[src/rtl/i2c_arb_pkg.sv]
// Shared types and constants for the I2C transaction arbiter.
package i2c_arb_pkg;

  typedef enum logic [1:0] {
    IDLE,
    LAUNCH,
    WAIT,
    COOL
  } arb_state_e;

  localparam int ADDR_W     = 7;
  localparam int DATA_W     = 8;
  localparam int TO_CYC_DEF = 200000;

endpackage

[src/rtl/i2c_rr_pick.sv]
// Combinational round-robin selector: the first set request strictly after ptr,
// wrapping modulo NREQ, wins.
module i2c_rr_pick #(
  parameter int NREQ = 2,
  parameter int PTRW = 1
) (
  input  logic [NREQ-1:0] req,
  input  logic [PTRW-1:0] ptr,
  output logic [NREQ-1:0] gnt_oh,
  output logic [PTRW-1:0] idx,
  output logic            valid
);

  always_comb begin
    int unsigned cand;
    cand   = 0;
    gnt_oh = '0;
    idx    = '0;
    valid  = 1'b0;
    for (int unsigned k = 1; k <= NREQ; k++) begin
      cand = (k + ptr) % NREQ;
      if (!valid && req[cand]) begin
        valid        = 1'b1;
        idx          = PTRW'(cand);
        gnt_oh[cand] = 1'b1;
      end
    end
  end

endmodule

[src/rtl/i2c_txn_arbiter.sv]
// Shares one I2C master between NREQ requesters: round-robin grant, latched
// request fields, enable/ready handshake sequencing and per-phase timeout.
module i2c_txn_arbiter
  import i2c_arb_pkg::*;
#(
  parameter int NREQ   = 2,
  parameter int TO_CYC = TO_CYC_DEF,
  parameter int TOW    = 18
) (
  input  logic                   clk,
  input  logic                   rst,
  input  logic [NREQ-1:0]        req,
  input  logic [ADDR_W*NREQ-1:0] req_addr,
  input  logic [DATA_W*NREQ-1:0] req_data,
  input  logic [NREQ-1:0]        req_rw,
  output logic [NREQ-1:0]        gnt,
  output logic [NREQ-1:0]        done,
  output logic [NREQ-1:0]        err,
  output logic [DATA_W-1:0]      rd_data,
  output logic                   busy,
  output logic                   m_enable,
  output logic [ADDR_W-1:0]      m_addr,
  output logic [DATA_W-1:0]      m_data,
  output logic                   m_rw,
  input  logic                   m_ready,
  input  logic [DATA_W-1:0]      m_data_out
);

  localparam int PTRW = (NREQ > 1) ? $clog2(NREQ) : 1;

  arb_state_e          state_q, state_d;
  logic [TOW-1:0]      tcnt_q, tcnt_d;
  logic [PTRW-1:0]     ptr_q, ptr_d;
  logic [NREQ-1:0]     gnt_d, done_d, err_d;
  logic                m_enable_d, busy_d, m_rw_d;
  logic [DATA_W-1:0]   rd_data_d, m_data_d;
  logic [ADDR_W-1:0]   m_addr_d;
  logic [NREQ-1:0]     pick_oh;
  logic [PTRW-1:0]     pick_idx;
  logic                pick_valid;
  logic                last_tick;

  i2c_rr_pick #(
    .NREQ (NREQ),
    .PTRW (PTRW)
  ) u_pick (
    .req    (req),
    .ptr    (ptr_q),
    .gnt_oh (pick_oh),
    .idx    (pick_idx),
    .valid  (pick_valid)
  );

  assign last_tick = (tcnt_q == TOW'(TO_CYC - 1));

  always_comb begin
    state_d    = state_q;
    tcnt_d     = tcnt_q;
    ptr_d      = ptr_q;
    gnt_d      = gnt;
    done_d     = '0;
    err_d      = '0;
    m_enable_d = m_enable;
    rd_data_d  = rd_data;
    m_addr_d   = m_addr;
    m_data_d   = m_data;
    m_rw_d     = m_rw;

    unique case (state_q)
      IDLE: begin
        if (pick_valid && m_ready) begin
          for (int unsigned i = 0; i < NREQ; i++) begin
            if (pick_oh[i]) begin
              m_addr_d = req_addr[i*ADDR_W +: ADDR_W];
              m_data_d = req_data[i*DATA_W +: DATA_W];
              m_rw_d   = req_rw[i];
            end
          end
          gnt_d      = pick_oh;
          ptr_d      = pick_idx;
          tcnt_d     = '0;
          m_enable_d = 1'b1;
          state_d    = LAUNCH;
        end
      end
      LAUNCH: begin
        if (!m_ready) begin
          m_enable_d = 1'b0;
          tcnt_d     = '0;
          state_d    = WAIT;
        end else if (last_tick) begin
          m_enable_d = 1'b0;
          err_d      = gnt;
          state_d    = COOL;
        end else begin
          tcnt_d = tcnt_q + 1'b1;
        end
      end
      WAIT: begin
        // A completed transfer takes precedence over a timeout in the same cycle.
        if (m_ready) begin
          if (m_rw) rd_data_d = m_data_out;
          done_d  = gnt;
          state_d = COOL;
        end else if (last_tick) begin
          err_d   = gnt;
          state_d = COOL;
        end else begin
          tcnt_d = tcnt_q + 1'b1;
        end
      end
      COOL: begin
        gnt_d   = '0;
        state_d = IDLE;
      end
      default: state_d = IDLE;
    endcase

    busy_d = (state_d != IDLE);
  end

  always_ff @(posedge clk or negedge rst) begin
    if (!rst) begin
      state_q  <= IDLE;
      tcnt_q   <= '0;
      ptr_q    <= PTRW'(NREQ - 1);
      gnt      <= '0;
      done     <= '0;
      err      <= '0;
      busy     <= 1'b0;
      m_enable <= 1'b0;
      rd_data  <= '0;
      m_addr   <= '0;
      m_data   <= '0;
      m_rw     <= 1'b0;
    end else begin
      state_q  <= state_d;
      tcnt_q   <= tcnt_d;
      ptr_q    <= ptr_d;
      gnt      <= gnt_d;
      done     <= done_d;
      err      <= err_d;
      busy     <= busy_d;
      m_enable <= m_enable_d;
      rd_data  <= rd_data_d;
      m_addr   <= m_addr_d;
      m_data   <= m_data_d;
      m_rw     <= m_rw_d;
    end
  end

endmodule

[config.mk]
export PLATFORM = asap7
export DESIGN_NAME = i2c_txn_arbiter
export DESIGN_NICKNAME = d
export VERILOG_FILES = /design/src/rtl/i2c_arb_pkg.sv /design/src/rtl/i2c_rr_pick.sv /design/src/rtl/i2c_txn_arbiter.sv
export SDC_FILE = /design/constraint.sdc
export NUM_CORES = 1
export LEC_CHECK = 0
export BUFFER_PORTS_ARGS = -buffer_cell BUFx2_ASAP7_75t_R
export CAP_MARGIN = 20
export CELL_PAD_IN_SITES_DETAIL_PLACEMENT = 2
export CELL_PAD_IN_SITES_GLOBAL_PLACEMENT = 2
export CORE_MARGIN = 1
export CORE_UTILIZATION = 25
export CORNER = BC
export CTS_BUF_LIST = BUFx8_ASAP7_75t_R
export DETAILED_ROUTE_END_ITERATION = 7
export PLACE_DENSITY = 0.68
export SLEW_MARGIN = 20
export SYNTH_ARGS = -nofsm -noshare
export SYNTH_HDL_FRONTEND = slang
export SYNTH_HIERARCHICAL = 1
export SYNTH_MINIMUM_KEEP_SIZE = 0
export SYNTH_SLANG_ARGS = --single-unit
[constraint.sdc]
# times in ps, capacitances in fF
create_clock -name clk -period 330 [get_ports clk]
set_input_delay 49.5 -clock clk [delete_from_list [all_inputs] [get_ports clk]]
set_output_delay 49.5 -clock clk [all_outputs]
set_load 0.5 [all_outputs]
* Word-level counts from Yosys, hierarchy flattened
Index checks and enable logic that the tools add are counted.
** Word-level totals
- Bits in registers :: 53
- Input bits :: 45
- Output and inout bits :: 32
- Logic and storage cells :: 86
** Operators by class
- $add $sub $neg :: 3
- Order comparisons :: 4
- Equal/unequal tests :: 7
- Multiplexer cells :: 42
- Bitwise gates (word level) :: 1
- Reduce and logical (&&, ||, !) cells :: 17
** Operator list (number)
- 18-bit two-way mux :: 4
- 18-bit case mux with 3 select lines :: 1
- 2-bit two-way mux :: 12
- 18-bit by 1-bit adder with 18-bit output, second input constant :: 1
- 18-bit == test, second input constant :: 1
- 8-bit two-way mux :: 2
- 1-bit two-way mux :: 15
- 7-bit two-way mux :: 2
- 3-bit AND reduction :: 4
- 2-bit case mux with 2 select lines :: 2
- 2-bit case mux with 4 select lines :: 1
- 2-bit nonzero test :: 4
- 2-bit == test, second input constant :: 2
- 1-bit logical AND :: 4
- 1-bit by 2-bit < comparator with 1-bit output, second input constant :: 2
- 2-bit inequality test, second input constant :: 2
- 2-bit AND reduction :: 2
- 3-bit inequality test, second input constant :: 1
- 3-bit nonzero test :: 1
- 1-bit adder, first input constant :: 2
- 1-bit demux with 1-bit select :: 2
- 2-bit by 1-bit == test with 1-bit output, second input constant :: 1
- 1-bit >= comparator, second input constant :: 2
- 2-bit logical NOT :: 1
- other kinds (3) :: 3

* Depth between registers and ports, before layout
Gate-level depths: netlist of the first run.
- Depth after elaboration :: 11
- Gate-level depth with buffers :: 8
- Depth with buffers taken out :: 6

* Hierarchy
The synthesis of the first run kept the hierarchy.
** By module, submodules not included
- i2c_txn_arbiter :: times used 1, cells an instance 310, area an instance 42.063 sq um, sequential area each 20.091 sq um
- i2c_rr_pick :: times used 1, cells an instance 5, area an instance 0.467 sq um, sequential area each 0.000 sq um

* Worst setup path after synthesis of the first run
OpenSTA, ideal clock, no wires.
- Kind :: flip-flop to flip-flop
- Start point :: register tcnt_q[2]
- End point :: register tcnt_q[16]
- Library setup time :: 14.7 ps
- Arrival time :: 202.1 ps
- Data required time :: 315.3 ps
- Slack :: 113.3 ps
- Stages on the path, launching flop included :: 7
- Path buffers :: 1
- Clock period less this slack :: 216.7 ps
- Cell sequence :: DFFASRHQNx1 -> OR5x1 -> BUFx6f -> OR5x1 -> AOI21x1 -> AND4x1 -> OA21x2
** On the way
- Word-level cells in the longest chain between the ends :: 4
- Elaborated cells on any way between the ends :: 6
- Classes of those cells :: add/sub (1); eq/ne (1); mux (4)
** RTL lines
- start: declaration :: RTL line i2c_txn_arbiter.sv:32 : logic [TOW-1:0] tcnt_q, tcnt_d;
- start signal: assignment :: RTL line i2c_txn_arbiter.sv:138 : tcnt_q <= tcnt_d;
- 18-bit by 1-bit adder with 18-bit output or 18-bit == test (tied branches) :: RTL line i2c_txn_arbiter.sv:96, i2c_txn_arbiter.sv:109, i2c_txn_arbiter.sv:54
- 18-bit two-way mux * :: RTL line i2c_txn_arbiter.sv:91, i2c_txn_arbiter.sv:105
- 18-bit two-way mux, on equally long branches :: RTL line i2c_txn_arbiter.sv:101, i2c_txn_arbiter.sv:87
- 18-bit case mux with 3 select lines * :: RTL line i2c_txn_arbiter.sv:69 : unique case (state_q)
Mark *: on every way between the ends. The rest lies on a longest branch, timed or not. The select of a mux whose other input is x is not followed.
A chain may end at the register's enable or synchronous reset.

* Final worst setup path of the first run
Ends and elaborated chain as after synthesis.

==> flow_summary.toml, run 1 <==
[worst_setup_path]
worstSetupEndpointType = "flop"
path_delay_family = "simple AND/OR/NAND/NOR gates"
arrival_ps = 260
crit_slowest_cell = "DFFASRHQNx1"
reg2reg_slack_ps = 97
crit_required_ps = 357
critical_path_class = "reg2reg"
startpoint_type = "flop"
crit_start = "tcnt_q[2]$_DFFE_PN0P_"
critPathMaxStageDelay_ps = 56
rr_endpoint = "tcnt_q[16]$_DFFE_PN0P_"
r2r_cells = 5
cp_max_fo = 8
crit_buf_inv = 0
r2r-start = "tcnt_q[2]$_DFFE_PN0P_"
crit_top_cell = "OR5x1"
crit_chain = "OR5x1 > OR5x1 > AOI21x1 > AND4x1 > OA21x2"

[layout]
drive_gt1_share_pct = 32.3
antennaDiodeCount = 0
area_growth_pct = 26.0
final.fill_count = 961
nets = 483

[detailed_routing]
wl_m4_um = 64
drcViolationCount = 0
totalWireLength_um = 988
wl_m3_um = 494
ant_nets = 0
drtIter0Drc = 39
drt_first_pass_iters = 3
wire_per_inst_um = 1.85
vias = 3157
wl_m2_um = 380
viasPerCell = 5.90

[floorplanning]
coreArea_sq_um = 169
start_util_pct = 25.2
rows = 48
dieArea_sq_um = 226
die_x_um = 15.0
io_pins = 77
die_h_um = 15.0

[sta]
tightest_slew_ps = 130
tns_ps = 0
rsz0062_at_grt = "false"
finalCritPeriodShare_pct = 70.5
setup_viol = 0
slew_headroom_pct = 59.3
clock_skew_ps = 2.40
min_period_ps = 233
final_max_slew_viol_count = 0
finalHoldViolCount = 0
fmax_mhz = 4300

[yosys]
synthCells = 315
ys_ff_latch = 53
synth_top_area_cell = "DFFASRHQNx1"
yosysWarnings = 33
ys_types = 30
ys_seq_area_share_pct = 47.2
synth_area_sq_um = 42.5
postSynthAreaPerCell_sq_um = 0.135
yosysMostFrequentCell = "INVx1"
synth.area.top_cells = "DFFASRHQNx1 (47%), INVx1 (6.4%), AOI21x1 (6.3%)"
synth_ff_type = "DFFASRHQNx1"
synth_top_area_share_pct = 47.2
synthArstFlopShare_pct = 100
yosys-top-cells-count = "INVx1 (62), DFFASRHQNx1 (53), AOI21x1 (23)"

[status]
outcome = "completed"

[global_route]
gr-total-overflow = 0
grt_pass1_wl_um = 1610
grt_max_degree = 37
track_usage_pct = 5.55
grt_pass1_vias = 3337

[clock_tree]
clk_pin_slew_ps = 15
htreeDepth = 2
cts_tree = "done"
ctsResizeCount = 0
ctsHoldBuffers = 0
postCtsSetupBuffers = 0
clk_latency_ps = 39
clk_path_buf_depth = 2
clockRootBuffer = "BUFx8"
clkSinkCount = 53
numCtsBuffers = 5

[power_and_ir_drop]
swShare_pct = 36.7
p_int_mw = 0.554
leakage_nw = 24.7
pwr-share-seq_pct = 42.8
irDropWorstVdd_uv = 3060
pwr-share-comb_pct = 38.1
power_mw = 0.876
pwr-share-clk_pct = 19.0
power.density_nw_per_um2 = 16400
p_switching_mw = 0.322

[place]
hpwlAfterDp_um = 778
place.port_buffers = 76
gp_congestion = 0.530

[run]
maxCapViolations = 0

[min_path]
min_path_type = "in2async"
==> cell usage in the layout (no fill, tap or decap), drive strengths merged, types with 3 or more instances in the layout <==
master,netlist,routed
AND3,13,13
TIEHI,1,53
BUF,14,83
OA21,13,13
OR2,7,7
AND4,3,3
AOI21,23,23
OR5,3,3
OR3,16,16
AO21,20,20
DFFASRHQN,53,53
INV,64,66
OA211,18,18
AND2,14,14
NAND2,22,22
NOR2,10,10
OAI21,10,10
==> logic make-up after synthesis <==
logic type | share of synthesized area, %
other cells | 0.103
xor+xnor | 0.754
simple gates | 20.1
flops | 47.2
compound gates | 22.5
buf+inv | 9.26
==> power groups by stage <==
stage | sequential (mW) | combinational [mW] | clock (mW)
2_1_floorplan | 0.363 | 0.244 | 0
3_3_place_gp | 0.380 | 0.337 | 0
3_5_place_dp | 0.382 | 0.341 | 0
4_1_cts | 0.377 | 0.342 | 0.171
5_1_grt | 0.381 | 0.359 | 0.179
6_report | 0.375 | 0.334 | 0.167
==> how the worst max path moves through the flow <==
| stage | end | slack, ps | cells after the start |
|---|---|---|---|
| after floorplan | tcnt_q[16]$_DFFE_PN0P_ | 113 | 6 |
| after global placement | tcnt_q[16]$_DFFE_PN0P_ | 103 | 5 |
| after detailed placement | tcnt_q[16]$_DFFE_PN0P_ | 98 | 5 |
| after CTS | tcnt_q[16]$_DFFE_PN0P_ | 97 | 5 |
| after global routing | tcnt_q[16]$_DFFE_PN0P_ | 87 | 5 |
| final | tcnt_q[16]$_DFFE_PN0P_ | 97 | 5 |
==> final cells by class <==
class,count,area (sq um),area share [%]
tap,96,2.80,5.22
timing repair buffer,78,5.72,10.7
clock inverter,3,0.496,0.925
inverter,64,2.83,5.28
clock buffer,5,0.875,1.63
sequential,53,20.1,37.5
multi-input combinational,183,18.5,34.4
tie,53,2.32,4.33
==> routing by layer <==
metal | part of all wire, % | up-vias | global-route usage, %
M1 | - | 1222 | -
M2 | 38 | 1744 | 11.1
M3 | 50 | 139 | 11.4
M4 | 6.5 | 52 | 2.44
M5 | 4.9 | 0 | 2.19
M6 | 0 | 0 | 0
M7 | 0 | - | 0
==> metrics by stage <==
step / area, sq um / util (%) / worst slack (ps) / hold slack (ps) / instances
6_report: 53.6 / 31.8 / 97.3 / 28.4 / 535
5_1_grt: 53.6 / 31.8 / 87.2 / 28.5 / 535
4_1_cts: 53.6 / 31.8 / 96.7 / 28.8 / 535
3_5_place_dp: 52.2 / 31.0 / 98.2 / 39.5 / 527
3_3_place_gp: 52.2 / 31.0 / 103 / 39.2 / 527
2_1_floorplan: 44.8 / - / 113 / 23.7 / 367
==> state kept, by name (all words and copies together), names as in the netlist <==
signal	flops
tcnt_q	18
m_data	8
done	2
m_enable	1
busy	1
state_q	2
err	2
m_addr	7
ptr_q	1
m_rw	1
rd_data	8
gnt	2
Power figures use the tool's default switching activity.
==> inputs of run 2 (changes only) <==
- clock period: 330 -> 230 ps (I/O delays scaled with it)
==> run 2 against run 1 <==
- sequential share of layout area fell by 0.90 points
- non-clock buffer count grew 15
- register-to-register slack worse by 81 ps
- worst setup slack worse by 81 ps
- global-route usage increased by 0.15 points
- combinational power rose by 57%
- worst hold slack got worse by 22 ps
- count of clock-buffer cells in the layout rose by 1
- sequential power increased by 39%
- wire length rose by 3.0%
- clock power up 51%
- largest cell class unchanged
==> flow_summary.toml, run 2 (synthesis gave the netlist of run 1 again) <==
[floorplanning]
start_util_pct = 25.2
dieArea_sq_um = 226
io_pins = 77
rows = 48
coreArea_sq_um = 169
die_h_um = 15.0
die_x_um = 15.0

[sta]
setup_viol = 0
finalCritPeriodShare_pct = 92.8
tns_ps = 0
finalHoldViolCount = 0
min_period_ps = 214
fmax_mhz = 4680
tightest_slew_ps = 88.7
final_max_slew_viol_count = 0
slew_headroom_pct = 72.3
clock_skew_ps = 2.64
rsz0062_at_grt = "false"

[power_and_ir_drop]
irDropWorstVdd_uv = 5370
pwr-share-comb_pct = 40.3
pwr-share-clk_pct = 19.5
leakage_nw = 26.8
p_int_mw = 0.834
pwr-share-seq_pct = 40.2
swShare_pct = 35.9
p_switching_mw = 0.467
power.density_nw_per_um2 = 23700
power_mw = 1.30

[clock_tree]
htreeDepth = 2
clk_latency_ps = 39
clkSinkCount = 53
cts_tree = "done"
ctsResizeCount = 0
clockRootBuffer = "BUFx8"
ctsHoldBuffers = 0
clk_pin_slew_ps = 15
clk_path_buf_depth = 2
postCtsSetupBuffers = 0
numCtsBuffers = 5

[detailed_routing]
viasPerCell = 5.91
totalWireLength_um = 1020
ant_nets = 0
drt_first_pass_iters = 3
vias = 3252
wire_per_inst_um = 1.85
drcViolationCount = 0
drtIter0Drc = 58

[worst_setup_path]
cp_max_fo = 8
arrival_ps = 239
crit_start = "tcnt_q[4]$_DFFE_PN0P_"
worstSetupEndpointType = "flop"
crit_required_ps = 255
critPathMaxStageDelay_ps = 47
crit_chain = "OR5x1 > BUFx3 > NOR2x1 > AND3x1 > OR2x2 > AND3x1"
crit_slowest_cell = "DFFASRHQNx1"
crit_top_cell = "AND3x1"
critical_path_class = "reg2reg"
r2r-start = "tcnt_q[4]$_DFFE_PN0P_"
startpoint_type = "flop"

[status]
outcome = "completed"

[layout]
layout_common_cells = "BUFx2 (76), INVx1 (62), DFFASRHQNx1 (53), TIEHIx1 (53), AOI21x1 (23)"
drive_gt1_share_pct = 34.6
final_common_cell = "BUFx2"
largest_reg_flops = 18
antennaDiodeCount = 0
final.fill_count = 983
regMostFlops = "tcnt_q"
area_growth_pct = 29.1
top_regs = "tcnt_q x18, m_data x8, rd_data x8"
nets = 498

[place]
hpwlAfterDp_um = 811
gp_congestion = 0.535
place.port_buffers = 76

[min_path]
min_path_type = "in2async"

[global_route]
grt_pass1_vias = 3387
grt_max_degree = 33
track_usage_pct = 5.70
grt_pass1_wl_um = 1660
gr-total-overflow = 0

[run]
maxCapViolations = 0
==> run 2: cell count changes in the layout (fill, tap and decap cells not counted) <==
cell	change
BUFx3	+13
BUFx6f	+2
BUFx8	+1
CKINVDCx5p33	-1
INVx3	-1
INVx5	+1
==> run 2: path summary, 6_finish.rpt <==
path	to	cells past startpoint	slack (ps)
min	tcnt_q[11]$_DFFE_PN0P_	1	6
max reg2reg	tcnt_q[1]$_DFFE_PN0P_	6	16
min in group clk	rd_data[4]$_DFFE_PN0P_	3	17
min reg2reg	m_addr[4]$_DFFE_PN0P_	1	39
max in group asynchronous	m_addr[5]$_DFFE_PN0P_	2	160
max	tcnt_q[1]$_DFFE_PN0P_	6	16
==> run 2: cell type report <==
cell class / count / area, sq um / area share, %
clock buffers: 6 / 1.05 / 1.91
clock inverters: 2 / 0.204 / 0.372
inverters: 64 / 2.83 / 5.15
multi-input cells: 183 / 18.5 / 33.6
flip-flops and latches: 53 / 20.1 / 36.6
well taps: 96 / 2.80 / 5.10
tie cells: 53 / 2.32 / 4.22
repair buffers: 93 / 7.14 / 13.0
==> run 2: critical path: cells and delay by family, from the launching register on <==
| family | cells | cell delay, ps |
|---|---|---|
| simple gates | 5 | 130 |
| flops | 1 | 47 |
| buf+inv | 1 | 22 |
==> run 2: layer usage <==
layer  part of all wire, %  wire, um  vias up  GRT usage [%]
M1                       -         -     1252              -
M2                      39       395     1815           11.7
M3                      49       494      132           11.3
M4                     6.8        69       53           2.47
M5                     5.7        58        0           2.50
M6                       0         0        0              0
M7                       0         0        -              0
==> run 2: per-stage QoR <==
step | std cells | hold slack (ps) | util, % | cell area, sq um | setup slack (ps)
3_3_place_gp | 542 | 39.2 | 31.8 | 53.6 | 22.5
2_1_floorplan | 367 | 8.71 | - | 44.8 | 13.3
3_5_place_dp | 542 | 39.4 | 31.8 | 53.6 | 18.9
6_report | 550 | 6.04 | 32.5 | 54.9 | 16.5
5_1_grt | 550 | 6.33 | 32.5 | 54.9 | 10.4
4_1_cts | 550 | 6.75 | 32.5 | 54.9 | 16.8
==> run 2: power groups by stage <==
| stage | logic (mW) | registers, mW | clock network [mW] |
|---|---|---|---|
| after floorplan | 0.351 | 0.521 | 0 |
| after global placement | 0.529 | 0.532 | 0 |
| after detailed placement | 0.533 | 0.532 | 0 |
| after CTS | 0.535 | 0.526 | 0.261 |
| after global routing | 0.558 | 0.531 | 0.272 |
| final | 0.525 | 0.523 | 0.253 |
==> inputs of run 3 (changes only) <==
==> constraint.sdc (replaced) <==
# times in ps, capacitances in fF
create_clock -name clk -period 230 [get_ports clk]
set_input_delay 23 -clock clk [delete_from_list [all_inputs] [get_ports clk]]
set_output_delay 23 -clock clk [all_outputs]
set_load 0.5 [all_outputs]
==> run 3 against run 2 <==
- combinational power is essentially flat
- wire length is 0.69% higher
- critical path depth unchanged
- die area is the same
- sequential power about the same
- non-clock buffer count grew 1
- first-iteration DRC count up 38%
- sequential share of layout area is 0.15 points lower
- via count fell by 1.8%
- utilization increased by 0.13 points
==> flow_summary.toml, run 3 (synthesis gave the netlist of run 1 again) <==
[global_route]
gr-total-overflow = 0
grt_pass1_vias = 3355
grt_max_degree = 33
track_usage_pct = 5.75
grt_pass1_wl_um = 1660

[worst_setup_path]
reg2reg_slack_ps = 17
critPathMaxStageDelay_ps = 47
crit_chain = "OR5x1 > BUFx3 > OR2x2 > AO21x1 > OR3x1 > OA211x2"
crit_end = "tcnt_q[11]$_DFFE_PN0P_"
rr_endpoint = "tcnt_q[11]$_DFFE_PN0P_"
r2r_cells = 6
crit_buf_inv = 1
critical_path_class = "reg2reg"
startpoint_type = "flop"
crit_required_ps = 266
arrival_ps = 249
r2r-start = "tcnt_q[4]$_DFFE_PN0P_"
cp_max_fo = 5
crit_start = "tcnt_q[4]$_DFFE_PN0P_"
cp_num_cells = 6
path_delay_family = "simple AND/OR/NAND/NOR gates"
worstSetupEndpointType = "flop"
crit_slowest_cell = "DFFASRHQNx1"

[power_and_ir_drop]
pwr-share-seq_pct = 40.5
p_int_mw = 0.819
swShare_pct = 36.6
p_switching_mw = 0.474
irDropWorstVdd_uv = 4780
power.density_nw_per_um2 = 23500
pwr-share-clk_pct = 18.8
pwr-share-comb_pct = 40.7
leakage_nw = 26.8

[clock_tree]
clk_path_buf_depth = 2
clkSinkCount = 53
clockRootBuffer = "BUFx8"
htreeDepth = 2
numCtsBuffers = 5
postCtsSetupBuffers = 0
ctsResizeCount = 0
clk_latency_ps = 39
clk_pin_slew_ps = 15
ctsHoldBuffers = 1
cts_tree = "done"

[detailed_routing]
ant_nets = 0
drtIter0Drc = 80
drcViolationCount = 0
drt_first_pass_iters = 2
viasPerCell = 5.79
totalWireLength_um = 1030
vias = 3192
wire_per_inst_um = 1.86

[sta]
min_period_ps = 213
tightest_slew_ps = 86.3
final_max_slew_viol_count = 0
setup_viol = 0
finalCritPeriodShare_pct = 92.6
layout_setup_ws_ps = 17.0
rsz0062_at_grt = "false"
clock_skew_ps = 2.77
hold_ws_ps = 6.60
tns_ps = 0
finalHoldViolCount = 0
slew_headroom_pct = 73.0
fmax_mhz = 4690

[layout]
nets = 499
antennaDiodeCount = 0
regMostFlops = "tcnt_q"
largest_reg_flops = 18
final_common_cell = "BUFx2"
drive_gt1_share_pct = 34.7
area_growth_pct = 29.6
final_util_pct = 32.7
layout_common_cells = "BUFx2 (77), INVx1 (62), DFFASRHQNx1 (53), TIEHIx1 (53), AOI21x1 (23)"
top_regs = "tcnt_q x18, m_data x8, rd_data x8"
stdcell_count = 551
final.fill_count = 998

[place]
hpwlAfterDp_um = 815
place_inst = 542
dp_slack_ps = 18.8
gp_congestion = 0.535
place.port_buffers = 76

[floorplanning]
start_util_pct = 25.2
dieArea_sq_um = 226
die_x_um = 15.0
io_pins = 77
rows = 48
coreArea_sq_um = 169
die_h_um = 15.0

[run]
maxCapViolations = 0

[status]
outcome = "completed"

[min_path]
min_path_type = "in2async"
[run 3: layer usage]
| layer | wire, um | GRT usage (%) |
|---|---|---|
| M7 | 0 | 0 |
| M6 | 0 | 0 |
| M5 | 53 | 2.46 |
| M4 | 66 | 2.14 |
| M3 | 504 | 11.8 |
| M2 | 401 | 11.6 |
[run 3: layout make-up]
cell class                 instances  area, sq um  area share (%)
tie                               53         2.32            4.21
sequential                        53         20.1            36.5
multi-input combinational        183         18.5            33.5
inverter                          64         2.83            5.13
clock inverter                     3        0.525           0.952
timing repair buffer              94         7.22            13.1
tap                               96         2.80            5.08
clock buffer                       5        0.875            1.59
[run 3: metrics by stage]
stage,cell area [sq um],power (mW)
5_1_grt,55.1,1.35
2_1_floorplan,44.8,0.872
3_3_place_gp,53.6,1.06
6_report,55.1,1.29
4_1_cts,55.1,1.31
3_5_place_dp,53.6,1.07
[run 3: power by group through the flow]
stage / Sequential (mW) / Clock (mW) / Combinational (mW)
after floorplan: 0.521 / 0 / 0.351
after global placement: 0.532 / 0 / 0.529
after detailed placement: 0.534 / 0 / 0.534
after CTS: 0.526 / 0.251 / 0.537
after global routing: 0.532 / 0.261 / 0.561
final: 0.524 / 0.243 / 0.526
[run 3: worst min-delay path by stage]
stage | start | to | slack [ps] | depth (start not counted)
floorplan | rst | ptr_q$_DFFE_PN1P_ | -3 | 0
global placement | rst | tcnt_q[17]$_DFFE_PN0P_ | 38 | 1
detailed placement | rst | tcnt_q[13]$_DFFE_PN0P_ | 38 | 1
CTS | m_data_out[6] | rd_data[6]$_DFFE_PN0P_ | 6 | 3
global route | m_data_out[1] | rd_data[1]$_DFFE_PN0P_ | 6 | 3
finish | rst | tcnt_q[11]$_DFFE_PN0P_ | 7 | 2
